`config.mk`:
```
export PLATFORM = asap7
export DESIGN_NAME = ripple_count_monitor
export DESIGN_NICKNAME = d
export VERILOG_FILES = /design/src/rtl/ripple_count_monitor.sv
export SDC_FILE = /design/constraint.sdc
export NUM_CORES = 1
export LEC_CHECK = 0
export BUFFER_PORTS_ARGS = -buffer_cell BUFx2_ASAP7_75t_R
export CAP_MARGIN = 30
export CORE_MARGIN = 1
export CORE_UTILIZATION = 41
export CORNER = BC
export DETAILED_ROUTE_END_ITERATION = 10
export PLACE_DENSITY_LB_ADDON = 0.1
export SYNTH_ARGS = -nofsm -noshare
export SYNTH_HDL_FRONTEND = slang
export SYNTH_SLANG_ARGS = --single-unit
```
`constraint.sdc`:
```
# times in ps, capacitances in fF
create_clock -name Clk -period 280 [get_ports Clk]
set_input_delay 14 -clock Clk [delete_from_list [all_inputs] [get_ports Clk]]
set_output_delay 14 -clock Clk [all_outputs]
set_load 2 [all_outputs]
```
`src/rtl/ripple_count_monitor.sv`:
```
// ripple_count_monitor
//   Consumes the three outputs of a free-running ripple counter that runs
//   asynchronously to Clk. It produces a validated count free of ripple
//   glitches, a one-hot phase decode, step/wrap/skip pulses, and a wrap
//   counter with a sticky overflow flag.
//
// Ports
//   Clk      in   sampling clock; all state changes on the rising edge
//   nRst     in   asynchronous active-low reset
//   T0..T2   in   counter bits (T0 = LSB), asynchronous to Clk
//   Clr      in   synchronous clear of WrapCnt, Err and Ovf
//   Q        out  validated count {T2,T1,T0}
//   Valid    out  high once the first value has been accepted after reset
//   Phase    out  one-hot decode of Q while Valid, otherwise zero
//   Step     out  one-cycle pulse on a +1 (mod 8) change of Q
//   Wrap     out  one-cycle pulse on a 7->0 change of Q (Step is also high)
//   Skip     out  one-cycle pulse on any other change of Q
//   Err      out  sticky, set by Skip
//   WrapCnt  out  number of wraps modulo 2^WRAP_W
//   Ovf      out  sticky, set when WrapCnt rolls over to zero
module ripple_count_monitor #(
  parameter int SYNC_STAGES    = 2,
  parameter int STABLE_SAMPLES = 2,
  parameter int WRAP_W         = 8
) (
  input  logic              Clk,
  input  logic              nRst,
  input  logic              T0,
  input  logic              T1,
  input  logic              T2,
  input  logic              Clr,
  output logic [2:0]        Q,
  output logic              Valid,
  output logic [7:0]        Phase,
  output logic              Step,
  output logic              Wrap,
  output logic              Skip,
  output logic              Err,
  output logic [WRAP_W-1:0] WrapCnt,
  output logic              Ovf
);

  localparam int                CNT_W    = (STABLE_SAMPLES > 1) ? $clog2(STABLE_SAMPLES) : 1;
  localparam logic [CNT_W-1:0]  CNT_MAX  = CNT_W'(STABLE_SAMPLES - 1);
  localparam int                FILL_W   = $clog2(SYNC_STAGES + 1);
  localparam logic [FILL_W-1:0] FILL_MAX = FILL_W'(SYNC_STAGES);

  logic [2:0] t_raw;
  logic [2:0] s_val;

  assign t_raw = {T2, T1, T0};

  // Per-bit synchronizer chains; the last stage of each chain is S.
  genvar gi;
  generate
    for (gi = 0; gi < 3; gi++) begin : g_sync
      logic [SYNC_STAGES-1:0] chain_q;
      logic [SYNC_STAGES-1:0] chain_d;

      always_comb begin
        chain_d = {chain_q[SYNC_STAGES-2:0], t_raw[gi]};
      end

      always_ff @(posedge Clk or negedge nRst) begin
        if (!nRst) chain_q <= '0;
        else       chain_q <= chain_d;
      end

      assign s_val[gi] = chain_q[SYNC_STAGES-1];
    end
  endgenerate

  logic [FILL_W-1:0] fill_q, fill_d;
  logic [2:0]        c_q, c_d;
  logic              c_real_q, c_real_d;
  logic [CNT_W-1:0]  cnt_q, cnt_d;
  logic [2:0]        q_q, q_d;
  logic              valid_q, valid_d;
  logic              step_q, step_d;
  logic              wrap_q, wrap_d;
  logic              skip_q, skip_d;
  logic              err_q, err_d;
  logic [WRAP_W-1:0] wcnt_q, wcnt_d;
  logic              ovf_q, ovf_d;

  logic              s_real;
  logic              accept;
  logic [2:0]        q_plus1;

  always_comb begin
    fill_d   = fill_q;
    c_d      = c_q;
    c_real_d = c_real_q;
    cnt_d    = cnt_q;
    q_d      = q_q;
    valid_d  = valid_q;
    step_d   = 1'b0;
    wrap_d   = 1'b0;
    skip_d   = 1'b0;
    err_d    = err_q;
    wcnt_d   = wcnt_q;
    ovf_d    = ovf_q;
    accept   = 1'b0;
    q_plus1  = q_q + 3'd1;

    // The zeros left in the synchronizer by reset are not real samples.
    // S only carries a genuine sample once the chain has been filled, and
    // C only counts as genuine once it has been loaded from such an S, so
    // a reset-matching input value still sees the full acceptance latency.
    s_real = (fill_q == FILL_MAX);
    if (!s_real) fill_d = fill_q + FILL_W'(1);

    if (!c_real_q || (s_val != c_q)) begin
      c_d      = s_val;
      cnt_d    = '0;
      c_real_d = s_real;
    end else if (cnt_q != CNT_MAX) begin
      cnt_d = cnt_q + CNT_W'(1);
    end else if (!valid_q || (c_q != q_q)) begin
      accept = 1'b1;
    end

    if (accept) begin
      q_d     = c_q;
      valid_d = 1'b1;
      // The first value after reset is only adopted, never judged.
      if (valid_q) begin
        if (c_q == q_plus1) begin
          step_d = 1'b1;
          if (q_q == 3'd7) begin
            wrap_d = 1'b1;
            wcnt_d = wcnt_q + WRAP_W'(1);
            if (&wcnt_q) ovf_d = 1'b1;
          end
        end else begin
          skip_d = 1'b1;
          err_d  = 1'b1;
        end
      end
    end

    // Clear overrides any simultaneous count/flag update; pulses still go out.
    if (Clr) begin
      wcnt_d = '0;
      err_d  = 1'b0;
      ovf_d  = 1'b0;
    end
  end

  always_ff @(posedge Clk or negedge nRst) begin
    if (!nRst) begin
      fill_q   <= '0;
      c_q      <= '0;
      c_real_q <= 1'b0;
      cnt_q    <= '0;
      q_q      <= '0;
      valid_q  <= 1'b0;
      step_q   <= 1'b0;
      wrap_q   <= 1'b0;
      skip_q   <= 1'b0;
      err_q    <= 1'b0;
      wcnt_q   <= '0;
      ovf_q    <= 1'b0;
    end else begin
      fill_q   <= fill_d;
      c_q      <= c_d;
      c_real_q <= c_real_d;
      cnt_q    <= cnt_d;
      q_q      <= q_d;
      valid_q  <= valid_d;
      step_q   <= step_d;
      wrap_q   <= wrap_d;
      skip_q   <= skip_d;
      err_q    <= err_d;
      wcnt_q   <= wcnt_d;
      ovf_q    <= ovf_d;
    end
  end

  assign Q       = q_q;
  assign Valid   = valid_q;
  assign Phase   = valid_q ? (8'd1 << q_q) : 8'd0;
  assign Step    = step_q;
  assign Wrap    = wrap_q;
  assign Skip    = skip_q;
  assign Err     = err_q;
  assign WrapCnt = wcnt_q;
  assign Ovf     = ovf_q;

endmodule

```
`asap7_excerpts/config.mk`:
```
# From asap7/config.mk (excerpt)
# The design's config.mk overrides what is set with ?=.
export DONT_USE_CELLS          = *x1p*_ASAP7* *xp*_ASAP7*
export DONT_USE_CELLS          += SDF* ICG*
export PLACE_DENSITY ?= 0.60
export MIN_ROUTING_LAYER       ?= M2
export MIN_CLK_ROUTING_LAYER   ?= M4
export MAX_ROUTING_LAYER       ?= M7
```
`asap7_excerpts/tech.lef`:
```
# From asap7/lef/asap7_tech_1x_201209.lef (excerpt)
LAYER M2
  TYPE ROUTING ;
  DIRECTION HORIZONTAL ;
  WIDTH 0.018 ;
  PITCH 0.045 0.036 ;
END M2
LAYER M3
  TYPE ROUTING ;
  DIRECTION VERTICAL ;
  PITCH 0.036 ;
  WIDTH 0.018 ;
END M3
LAYER M4
  TYPE ROUTING ;
  DIRECTION HORIZONTAL ;
  PITCH 0.048 ;
  WIDTH 0.024 ;
END M4
LAYER M5
  TYPE ROUTING ;
  DIRECTION VERTICAL ;
  PITCH 0.048 ;
  WIDTH 0.024 ;
END M5
LAYER M6
  TYPE ROUTING ;
  DIRECTION HORIZONTAL ;
  PITCH 0.064 ;
  WIDTH 0.032 ;
END M6
LAYER M7
  TYPE ROUTING ;
  DIRECTION VERTICAL ;
  PITCH 0.064 ;
  WIDTH 0.032 ;
  TYPE ROUTING ;
  DIRECTION VERTICAL ;
END M7
# From asap7/lef/asap7sc7p5t_28_R_1x_220121a.lef (excerpt)
SITE asap7sc7p5t
  CLASS CORE ;
  SIZE 0.054 BY 0.270 ;
END asap7sc7p5t
```
`asap7_excerpts/setRC.tcl`:
```
# From asap7/setRC.tcl (excerpt)
# Resistance in kohm and capacitance in fF, per um of wire. Final timing uses extracted values instead.
set_layer_rc -layer M2 -resistance 4.62311E-02 -capacitance 1.84542E-01
set_layer_rc -layer M3 -resistance 3.63251E-02 -capacitance 1.53955E-01
set_layer_rc -layer M4 -resistance 2.03083E-02 -capacitance 1.89434E-01
set_layer_rc -layer M5 -resistance 1.93005E-02 -capacitance 1.71593E-01
set_layer_rc -layer M6 -resistance 1.18619E-02 -capacitance 1.76146E-01
set_layer_rc -layer M7 -resistance 1.25311E-02 -capacitance 1.47030E-01
set_wire_rc -signal -resistance 3.23151E-02 -capacitance 1.73323E-01
set_wire_rc -clock -resistance 5.13971E-02 -capacitance 1.44549E-01
```
`asap7_excerpts/cells.lib`:
```
/* An excerpt, not the whole library; the values are those that the flow read. It holds, for a
   selection of cell families, the type with the most total area after synthesis of the first run.
   Some cells of the worst setup path after layout of the first run are included. Delay tables are
   given for some arcs of that path, cut to the rows and columns near its slews and loads. Where
   several tables fit an arc's edges, the slowest sets its delay; tables that set no delay on this
   path are left out. The other tables are samples, cut to their first index points. Units and
   nominal conditions, the same in each file, are given once. Everything else is left out. */
/* asap7/lib/NLDM/asap7sc7p5t_INVBUF_RVT_FF_nldm_220122.lib.gz */
library (asap7sc7p5t_INVBUF_RVT_FF_nldm_211120) {
  delay_model : table_lookup;
  capacitive_load_unit (1,ff);
  leakage_power_unit : "1pW";
  time_unit : "1ps";
  voltage_unit : "1V";
  input_threshold_pct_fall : 50;
  input_threshold_pct_rise : 50;
  nom_temperature : 0;
  nom_voltage : 0.77;
  output_threshold_pct_fall : 50;
  output_threshold_pct_rise : 50;
  slew_lower_threshold_pct_fall : 10;
  slew_lower_threshold_pct_rise : 10;
  slew_upper_threshold_pct_fall : 90;
  slew_upper_threshold_pct_rise : 90;
  operating_conditions (PVT_0P77V_0C) {
    process : 1;
    temperature : 0;
    voltage : 0.77;
  }
  power_lut_template (power_template_7x7_x1) {
    variable_1 : input_transition_time;
    variable_2 : total_output_net_capacitance;
  }
  cell (INVx1_ASAP7_75t_R) {
    area : 0.04374;
    leakage_power () {
      value : 32.6162;
    }
    pin (Y) {
      direction : output;
      function : "!A";
      internal_power () {
        related_pin : "A";
        rise_power (power_template_7x7_x1) {
          index_1 ("5, 10");
          index_2 ("0.72, 1.44");
          values ( \
            "0.156114, 0.160783", \
            "0.150311, 0.153121" \
          );
        }
      }
    }
    pin (A) {
      direction : input;
      capacitance : 0.683716;
    }
  }
}
/* asap7/lib/NLDM/asap7sc7p5t_OA_RVT_FF_nldm_211120.lib.gz */
library (asap7sc7p5t_OA_RVT_FF_nldm_211120) {
  lu_table_template (delay_template_7x7_x1) {
    variable_1 : input_net_transition;
    variable_2 : total_output_net_capacitance;
  }
  cell (OA211x2_ASAP7_75t_R) {
    area : 0.11664;
    pin (Y) {
      direction : output;
      function : "(A1 * B * C) + (A2 * B * C)";
      timing () {
        related_pin : "A2";
        timing_sense : positive_unate;
        timing_type : combinational;
        cell_rise (delay_template_7x7_x1) {
          index_1 ("10, 20");
          index_2 ("1.44, 2.88, 5.76");
          values ( \
            "20.1129, 22.9737, 27.7527", \
            "22.9453, 25.7867, 30.5321" \
          );
        }
      }
    }
    pin (A1) {
      direction : input;
      capacitance : 0.541166;
    }
    pin (A2) {
      direction : input;
      capacitance : 0.570419;
    }
    pin (B) {
      direction : input;
      capacitance : 0.437017;
    }
    pin (C) {
      direction : input;
      capacitance : 0.447261;
    }
  }
  cell (OA31x2_ASAP7_75t_R) {
    area : 0.2187;
    leakage_power () {
      value : 137.086;
    }
    pin (Y) {
      direction : output;
      function : "(A1 * B1) + (A2 * B1) + (A3 * B1)";
    }
    pin (A1) {
      direction : input;
      capacitance : 0.976859;
    }
    pin (A2) {
      direction : input;
      capacitance : 0.981166;
    }
    pin (A3) {
      direction : input;
      capacitance : 1.15869;
    }
    pin (B1) {
      direction : input;
      capacitance : 0.556164;
    }
  }
}
/* asap7/lib/NLDM/asap7sc7p5t_SIMPLE_RVT_FF_nldm_211120.lib.gz */
library (asap7sc7p5t_SIMPLE_RVT_FF_nldm_250407) {
  lu_table_template (delay_template_7x7) {
    variable_1 : input_net_transition;
    variable_2 : total_output_net_capacitance;
  }
  cell (AND4x2_ASAP7_75t_R) {
    area : 0.11664;
    pin (Y) {
      direction : output;
      function : "(A * B * C * D)";
      timing () {
        related_pin : "C";
        timing_sense : positive_unate;
        timing_type : combinational;
        cell_rise (delay_template_7x7) {
          index_1 ("40, 80");
          index_2 ("1.44, 2.88, 5.76");
          values ( \
            "30.7819, 34.1187, 39.4937", \
            "34.9204, 38.3055, 43.7249" \
          );
        }
      }
    }
    pin (A) {
      direction : input;
      capacitance : 0.656848;
    }
    pin (B) {
      direction : input;
      capacitance : 0.613642;
    }
    pin (C) {
      direction : input;
      capacitance : 0.611367;
    }
    pin (D) {
      direction : input;
      capacitance : 0.629098;
    }
  }
  cell (NOR2x2_ASAP7_75t_R) {
    area : 0.1458;
    pin (Y) {
      direction : output;
      function : "(!A * !B)";
      timing () {
        related_pin : "B";
        timing_sense : negative_unate;
        timing_type : combinational;
        cell_rise (delay_template_7x7) {
          index_1 ("40, 80");
          index_2 ("11.52, 23.04");
          values ( \
            "30.3126, 45.4381", \
            "39.2934, 57.8292" \
          );
        }
      }
    }
    pin (A) {
      direction : input;
      capacitance : 2.10831;
    }
    pin (B) {
      direction : input;
      capacitance : 2.22658;
    }
  }
  cell (OR5x1_ASAP7_75t_R) {
    area : 0.11664;
    pin (Y) {
      direction : output;
      function : "(A) + (B) + (C) + (D) + (E)";
      timing () {
        related_pin : "D";
        timing_sense : positive_unate;
        timing_type : combinational;
        cell_fall (delay_template_7x7) {
          index_1 ("5, 10");
          index_2 ("5.76, 11.52");
          values ( \
            "47.8413, 62.5728", \
            "48.7728, 63.4906" \
          );
        }
      }
    }
    pin (A) {
      direction : input;
      capacitance : 0.56734;
    }
    pin (B) {
      direction : input;
      capacitance : 0.522478;
    }
    pin (C) {
      direction : input;
      capacitance : 0.520474;
    }
    pin (D) {
      direction : input;
      capacitance : 0.52088;
    }
    pin (E) {
      direction : input;
      capacitance : 0.561649;
    }
  }
  cell (XOR2x2_ASAP7_75t_R) {
    area : 0.16038;
    pin (Y) {
      direction : output;
      function : "(A * !B) + (!A * B)";
      timing () {
        related_pin : "A";
        timing_sense : positive_unate;
        timing_type : combinational;
        when : "!B";
        cell_fall (delay_template_7x7) {
          index_1 ("40, 80");
          index_2 ("1.44, 2.88");
          values ( \
            "28.8609, 31.5017", \
            "36.4853, 39.239" \
          );
        }
      }
    }
    pin (A) {
      direction : input;
      capacitance : 0.995826;
    }
    pin (B) {
      direction : input;
      capacitance : 1.08174;
    }
  }
}
/* asap7/lib/NLDM/asap7sc7p5t_SEQ_RVT_FF_nldm_220123.lib */
library (asap7sc7p5t_SEQ_RVT_FF_nldm_220123) {
  lu_table_template (delay_template_7x7) {
    variable_1 : input_net_transition;
    variable_2 : total_output_net_capacitance;
  }
  power_lut_template (passive_power_template_7x1) {
    variable_1 : input_transition_time;
  }
  cell (DFFASRHQNx1_ASAP7_75t_R) {
    area : 0.37908;
    leakage_power () {
      value : 190.671;
    }
    pin (QN) {
      direction : output;
      function : "IQN";
      timing () {
        related_pin : "CLK";
        timing_sense : non_unate;
        timing_type : rising_edge;
        cell_fall (delay_template_7x7) {
          index_1 ("20, 40, 80");
          index_2 ("5.76, 11.52");
          values ( \
            "60.73, 76.2625", \
            "64.8754, 80.4174", \
            "70.3828, 85.9414" \
          );
        }
      }
    }
    pin (CLK) {
      direction : input;
      capacitance : 0.503152;
      internal_power () {
        when : "(!D * !RESETN * !SETN * !QN)";
        rise_power (passive_power_template_7x1) {
          index_1 ("5, 10, 20");
          values ( \
            "0.3345, 0.32966, 0.324972" \
          );
        }
      }
    }
    pin (D) {
      direction : input;
      capacitance : 0.623429;
    }
    pin (RESETN) {
      direction : input;
      capacitance : 0.802909;
    }
    pin (SETN) {
      direction : input;
      capacitance : 1.16446;
    }
    ff (IQN,IQNN) {
      clear : "!SETN";
      clocked_on : "CLK";
      next_state : "!D";
      preset : "!RESETN";
    }
  }
}
```
# After elaboration in Yosys (flattened, before gate mapping)
# Cells that the tools add are included.
# word_totals
input_bits	6
word_cells	70
out_inout_bits	25
ff_bits	30
# classes
addsub	4
muxes	31
eq_ne	6
n_shift	1
reduce_logical	13
# ops
op	count
$mux W8	6
$mux W1	25
$reduce_bool A2 Y1	5
$add A8 B1 Y8 const B	1
$reduce_and A8 Y1	1
$shl A1 B3 Y8 const A	1
$ne A3 B3 Y1	2
$reduce_and A5 Y1	1
$reduce_and A4 Y1	1
$add A3 B1 Y3 const B	1
$eq A3 B3 Y1	1
$eq A3 B3 Y1 const B	1
$reduce_and A3 Y1	1
$add A2 B1 Y2 const B	1
$eq A2 B2 Y1 const B	1
$logic_not A1 Y1	2
$logic_or A1 B1 Y1	2
$ne A2 B2 Y1 const B	1
$add A1 B1 Y1 const B	1

# Depth between registers and ports, before layout
# Gate-level depths: netlist of the first run.
# logic_depth
depth_word	7
depth_mapped	8
mapped_depth_nobuf	5

# Worst setup path after synthesis of the first run
# Ideal clock, no wire load.
# synth_timing
path_kind	flip-flop to flip-flop
startpoint	register c_q[0]
endpoint	register wcnt_q[5] (netlist: WrapCnt[5])
t_arrival_ps	204.9
path_slack_ps	60.4
period_less_slack_ps	219.6
t_required_ps	265.3
path_stages_with_launch	8
setup_time_ps	14.7
path_buffers	2
path_cell_list	DFFASRHQNx1 XOR2x2 OR5x1 BUFx6f NOR2x2 BUFx6f AND5x1 OA21x2
# synth_between
elab_chain_cells	7
word_cells_on_any_way	11
classes_between	eq/ne (3); mux (3); reduce/logical (5)
# synth_rtl
item	line_no	rtl
start, declared	74	logic [2:0] c_q, c_d;
start signal, assigned	153	c_q <= '0;
start signal, assigned	166	c_q <= c_d;
$ne A3 B3 Y1	119	end else if (!valid_q || (c_q != q_q)) begin
$logic_or A1 B1 Y1	119	
$mux W1	119	
$mux W1	117	end else if (cnt_q != CNT_MAX) begin
$mux W1	113	if (!c_real_q || (s_val != c_q)) begin
$reduce_bool A2 Y1 (no line)	-	
$reduce_and A4 Y1 (no line) (*)	-	
end signal, assigned	175	wcnt_q <= wcnt_d;
end, declared	83	logic [WRAP_W-1:0] wcnt_q, wcnt_d;
# Mark *: on every way between the ends. The rest lies on a longest branch, timed or not.
# A chain may end at the register's enable or synchronous reset.

# Final worst setup path of the first run
# layout_timing
startpoint	register c_q[0]
endpoint	register wcnt_q[6] (netlist: WrapCnt[6])
# The elaborated chain is that of the path after synthesis.

# The excerpt's cells in the synthesized netlist of the first run
# synth_cells_by_type
cell_type	count	area_um2
DFFASRHQNx1	30	11.372
INVx1	32	1.400
OA31x2	5	1.094
XOR2x2	4	0.642
AND4x2	4	0.467
OR5x1	3	0.350
OA211x2	2	0.233
NOR2x2	1	0.146
types not in the excerpt (24)	87	9.010
total	168	24.713

# Cell delays on the worst setup path of the routed design of the first run
# Loads are pin plus wire capacitance. Wire resistance can move a delay away from a plain table lookup.
# layout_launch
path_kind	flip-flop to flip-flop
launch_clk_at_ps	37.9
# layout_arcs
cell_type	arc	edges	wire_delay_in_ps	in_slew_ps	load_cap_fF	cell_delay_ps	out_arrival_ps
DFFASRHQNx1	CLK to QN	rise to fall	0.0	24.0	5.85	61.5	99.3
XOR2x2	A to Y	fall to fall	0.8	42.2	1.32	29.0	129.2
OR5x1	D to Y	fall to fall	0.1	9.1	9.44	57.2	186.5
NOR2x2	B to Y	fall to rise	1.3	57.9	11.93	34.5	222.3
AND4x2	C to Y	rise to rise	1.0	49.2	1.20	31.2	254.5
OA211x2	A2 to Y	rise to rise	0.1	11.4	0.65	19.0	273.5
# layout_path_end
t_arrival_ps	273.5
t_required_ps	304.5
path_slack_ps	31.0

==> flow_summary.json, run 1 <==
{
  "outcome": "complete, no violations",
  "cts.htree.levels": 2,
  "final_layout_size_suffix_gt1_share_pct": 39.92,
  "wl_per_cell_um": 1.605,
  "die_height_um": 9.763,
  "max_cap_violations": 0,
  "syn_inst": 168,
  "fin_ws_ps": 31.02,
  "fp.dieW_um": 9.763,
  "place_ws_ps": 38.14,
  "final-setup-viol-count": 0,
  "critPathMaxStageDelay_ps": 61,
  "critPathSlowestCell": "DFFASRHQNx1",
  "synth_ff_type": "DFFASRHQNx1",
  "rsz0062_at_grt": "false",
  "antenna_cells": 0,
  "r2r_cells": 5,
  "drv_slew": 0,
  "power.share.combinational_pct": 44.3,
  "postCtsSetupBuffers": 0,
  "wl_m3_um": 229,
  "gr-usage-all-layers_pct": 6.202,
  "period_minus_slack_ps": 249.0,
  "hold_class": "in2reg",
  "cts.sinks": 30,
  "crit_chain": "XOR2x2, OR5x1, NOR2x2, AND4x2, OA211x2",
  "cts.path.max_buffers": 2,
  "start_util_pct": 42.33,
  "ant_nets": 0,
  "io_pins": 31,
  "critPathRequiredTime_ps": 305,
  "fmax_ghz": 4.016,
  "worst_pin_slew_ps": 97.52,
  "fin_tns_setup_ps": 0,
  "skew_ps": 4.103,
  "wirelength_um": 472,
  "whs_path_depth": 4,
  "grt_pass1_wl_um": 763,
  "wl_m4_um": 45,
  "critPathMaxFanout": 15,
  "relSlewSlack_pct": 69.53,
  "critPathLaunchType": "flop",
  "clockPowerShare_pct": 20.8,
  "final_hold_viol_count": 0,
  "wl_m2_um": 180,
  "syn_to_final_growth_pct": 22.48,
  "first_pass_iters": 2,
  "endpoint_kind": "flop",
  "nets": 243,
  "final_cell_mix": "47 x BUFx2, 32 x INVx1, 30 x DFFASRHQNx1, 30 x TIEHIx1",
  "gp_congestion": 0.5125,
  "p_sw_share_pct": 45.92,
  "dieArea_um2": 95.32,
  "routed_via_density": 6.102,
  "seq_power_share_pct": 34.9,
  "syn_avg_cell_area_um2": 0.1471,
  "leakage_uw": 0.01466,
  "fin_area_um2": 30.27,
  "ys_seq_area_share_pct": 46.02,
  "io_buffers": 30,
  "dpl.hpwl_um": 336,
  "ir_drop_v": 0.003177,
  "ys_warn_count": 1,
  "p_int_uw": 247.0,
  "ys_types": 32,
  "cts_root_buffer": "BUFx2",
  "critical_path_depth": 5,
  "cts_buffers": 5,
  "async_flop_share_pct": 100.0,
  "critPathKind": "reg2reg",
  "arrival_ps": 274,
  "grt_pass1_vias": 1645,
  "drtIter0Drc": 11,
  "min_period_over_period_pct": 88.92,
  "placed_area_um2": 28.78,
  "vias": 1794,
  "core_um2": 58.38,
  "rows": 28,
  "cp_top_family": "simple AND/OR/NAND/NOR gates",
  "cts.clk_slew.worst_paths_ps": 24,
  "grt_max_degree": 31,
  "clk-insertion-delay-late_ps": 39,
  "overflow": 0,
  "p_sw_uw": 209.7,
  "cts_tree": "built",
  "ys_seq_elements": 30,
  "synth_area_um2": 24.71,
  "critical_path_buf_inv_count": 0,
  "power.density_nw_per_um2": 15090,
  "final_common_cell": "BUFx2",
  "drc": 0
}
==> worst paths after layout <==
kind                       slack, ps              endpoint                 start
hold / removal                     7  g_sync[1].chain_q[0]                    T1
min in group asynchronous          9                  Wrap                  nRst
max in group asynchronous        247            WrapCnt[7]                  nRst
setup / recovery                  31            WrapCnt[6]                c_q[0]
setup reg to reg                  31            WrapCnt[6]                c_q[0]
hold reg to reg                   28  g_sync[2].chain_q[1]  g_sync[2].chain_q[0]
==> kinds of logic (layout without fill, tap and decap cells) <==
group / count (synthesis) / count (layout) / synth area share [%]
simple gates: 61 / 61 / 25.13
buf+inv: 45 / 86 / 10.97
xor+xnor: 8 / 8 / 5.251
flops: 30 / 30 / 46.02
other cells: 1 / 30 / 0.1770
compound gates: 23 / 23 / 12.45
==> synth_stat cells (2+ instances only) <==
cell         instances  share of area, %
INVx1               32               5.7
DFFASRHQNx1         30                46
NOR2x1               9               3.2
OA21x2               9               3.7
OR3x1                8               2.8
AND5x1               7               3.3
AND3x1               6               2.1
OA31x2               5               4.4
OR4x1                5               2.1
AND4x1               4               1.7
AND4x2               4               1.9
OR2x2                4               1.4
XOR2x2               4               2.6
AND2x2               3               1.1
AO21x1               3               1.1
BUFx3                3               1.1
BUFx4f               3               1.4
BUFx6f               3               1.8
OR3x4                3               1.6
OR5x1                3               1.4
XNOR2x2              3               1.9
AO21x2               2              0.83
BUFx2                2              0.59
INVx2                2              0.47
NAND2x1              2              0.71
NOR3x1               2               1.3
OA211x2              2              0.94
==> power groups by stage <==
stage                     Clock, µW  Combinational (µW)  Sequential [µW]
after floorplan                   0                 183              144
after global placement            0                 197              162
after detailed placement          0                 198              163
after CTS                      96.0                 202              159
after global routing            101                 210              161
final                          95.0                 203              159
==> per-layer routing <==
layer  part of all wire [%]  global-route usage (%)  up-vias
M1                        -                       -      671
M2                       38                   13.19      995
M3                       49                   12.10      108
M4                      9.5                   2.699       20
M5                      3.6                   2.419        0
M6                        0                       0        0
M7                        0                       0        -
==> per-stage QoR <==
| step | std cells | hold slack (ps) | utilization [%] | power (µW) |
|---|---|---|---|---|
| finish | 294 | 7.481 | 51.85 | 456.7 |
| global route | 294 | 5.087 | 51.85 | 471.7 |
| CTS | 293 | 0.5786 | 51.72 | 456.8 |
| detailed placement | 274 | 15.14 | 49.30 | 360.3 |
| global placement | 274 | 15.04 | 49.30 | 358.6 |
| floorplan | 197 | -2.904 | - | 326.9 |
==> timing repair <==
action	in CTS	in global routing
hold endpoints to repair	35	1
gates resized for setup	0	0
hold buffers	11	1
==> cell type report <==
cell class	instances	area [µm²]
multi-input cells	92	10.59
inverters	34	1.516
well taps	56	1.633
flip-flops and latches	30	11.37
clock inverters	3	0.2479
tie cells	30	1.312
repair buffers	44	3.237
clock buffers	5	0.3645
fillers	311	28.11
==> sequential cells by signal, summed over array words and instances, names as in the netlist, 2 cells and up <==
register and cells:
WrapCnt 8, g_sync.chain_q 6, Q 3, c_q 3
fill_q 2
==> tightest hold or removal path, delay by kind of cell <==
family	cells	cell delay [ps]
buf+inv	4	46
Power figures use the tool's default switching activity.
==> inputs of run 2 (changes only) <==
--- a/config.mk
+++ b/config.mk
@@ -7,6 +7,8 @@
 export LEC_CHECK = 0
 export BUFFER_PORTS_ARGS = -buffer_cell BUFx2_ASAP7_75t_R
 export CAP_MARGIN = 30
+export CELL_PAD_IN_SITES_DETAIL_PLACEMENT = 1
+export CELL_PAD_IN_SITES_GLOBAL_PLACEMENT = 1
 export CORE_MARGIN = 1
 export CORE_UTILIZATION = 41
 export CORNER = BC
==> constraint.sdc (replaced) <==
# times in ps, capacitances in fF
create_clock -name Clk -period 280 [get_ports Clk]
set_input_delay 14 -clock Clk [delete_from_list [all_inputs] [get_ports Clk]]
set_output_delay 14 -clock Clk [all_outputs]
set_load 1 [all_outputs]
==> flow_summary.json, run 2 (synthesized netlist as in run 1, its figures left out) <==
{
  "antenna_cells": 0,
  "final_layout_size_suffix_gt1_share_pct": 39.92,
  "wirelength_um": 485,
  "critPathSlowestCell": "DFFASRHQNx1",
  "final_cell_mix": "47 x BUFx2, 32 x INVx1, 30 x DFFASRHQNx1, 30 x TIEHIx1",
  "first_pass_iters": 3,
  "endpoint_kind": "flop",
  "nets": 243,
  "cp_top_family": "simple AND/OR/NAND/NOR gates",
  "period_minus_slack_ps": 247.3,
  "cts.clk_slew.worst_paths_ps": 25,
  "critical_path_buf_inv_count": 0,
  "fin_tns_setup_ps": 0,
  "start_util_pct": 42.33,
  "crit_chain": "XOR2x2, OR5x1, NOR2x2, AND5x1, OA21x2",
  "critPathRequiredTime_ps": 303,
  "critPathLaunchType": "flop",
  "dpl.hpwl_um": 350.5,
  "drc": 0,
  "cts_buffers": 5,
  "cts.sinks": 30,
  "critPathKind": "reg2reg",
  "dieArea_um2": 95.32,
  "drv_slew": 0,
  "cts_tree": "built",
  "ant_nets": 0,
  "syn_to_final_growth_pct": 22.77,
  "p_total_uw": 458.1,
  "critPathMaxFanout": 15,
  "grt_max_degree": 31,
  "fmax_ghz": 4.043,
  "cts.path.max_buffers": 2,
  "clk-insertion-delay-late_ps": 38,
  "vias": 1770,
  "critPathMaxStageDelay_ps": 61,
  "max_cap_violations": 0,
  "ir_drop_v": 0.003282,
  "fillCellCount": 407,
  "final_common_cell": "BUFx2",
  "grt_pass1_vias": 1685,
  "seq_area_um2": 11.37,
  "leakage_uw": 0.01473,
  "cts.htree.levels": 2,
  "min_period_over_period_pct": 88.34,
  "io_pins": 31,
  "cts_root_buffer": "BUFx2",
  "io_buffers": 30,
  "power.density_nw_per_um2": 15100,
  "rows": 28,
  "routed_via_density": 6.020,
  "skew_ps": 4.070,
  "hold_class": "in2async",
  "gr-usage-all-layers_pct": 6.381,
  "die_height_um": 9.763,
  "overflow": 0,
  "wl_per_cell_um": 1.650,
  "largest_reg_flops": 8,
  "fp.dieW_um": 9.763,
  "worst_pin_slew_ps": 103.2,
  "arrival_ps": 271,
  "final-setup-viol-count": 0,
  "grt_pass1_wl_um": 787,
  "relSlewSlack_pct": 67.76,
  "rsz0062_at_grt": "false",
  "final_hold_viol_count": 0,
  "drtIter0Drc": 22,
  "cts_resized": 0,
  "outcome": "complete, no violations",
  "core_um2": 58.38,
  "gp_congestion": 0.5395,
  "multi_input_area_um2": 10.59
}
-- run 2: cell types whose count changed in the layout (fill, tap and decap cells not counted), sizes merged --
cell	change
BUF	+1
INV	-1
-- run 2: power by group --
group	switching (µW)	internal, µW
logic	111	85.7
registers	27.4	130
clock network	60.0	43.9
-- run 2: worst register-to-register path: stages (launching register included) --
cell	delay, ps
DFFASRHQNx1	61
XOR2x2	29
OR5x1	56
NOR2x2	36
AND5x1	34
OA21x2	16
-- run 2: layout make-up --
type / count / share of cell area, %
flip-flops and latches: 30 / 37.48
multi-input cells: 92 / 34.89
repair buffers: 44 / 10.67
well taps: 56 / 5.382
inverters: 34 / 4.998
tie cells: 30 / 4.325
clock buffers: 6 / 1.778
clock inverters: 2 / 0.4805
-- run 2: repair_timing --
action | in CTS | in global routing
hold buffers | 11 | 1
setup buffers | 0 | 0
endpoints found under the hold margin | 35 | 5
-- run 2: through the flow --
stage | util, % | cell area, µm² | worst slack, ps | instances | hold WS (ps)
CTS | 51.85 | 30.27 | 33.67 | 293 | 0.6527
finish | 51.97 | 30.34 | 32.66 | 294 | 8.724
detailed placement | 49.30 | 28.78 | 38.53 | 274 | 15.21
floorplan | - | 25.98 | 60.42 | 197 | -2.904
global route | 51.97 | 30.34 | 26.17 | 294 | 6.580
global placement | 49.30 | 28.78 | 41.93 | 274 | 15.12
-- run 2: final timing paths --
check	end	slack (ps)	cells past startpoint	start
hold / removal	WrapCnt[4]	9	3	nRst
max in group asynchronous	Skip	243	3	nRst
setup / recovery	WrapCnt[5]	33	5	c_q[0]
setup reg to reg	WrapCnt[5]	33	5	c_q[0]
min in group Clk	g_sync[2].chain_q[0]	9	4	T2
hold reg to reg	g_sync[2].chain_q[1]	31	1	g_sync[2].chain_q[0]
-- run 2: layer usage --
layer	track usage, %	part of all wire, %	wire, µm	up-vias
M2	13.86	40	193	1005
M1	-	-	-	671
M7	0	0	0	-
M5	2.595	4.1	20	0
M3	12.62	50	244	68
M4	2.151	5.6	27	26
M6	0	0	0	0
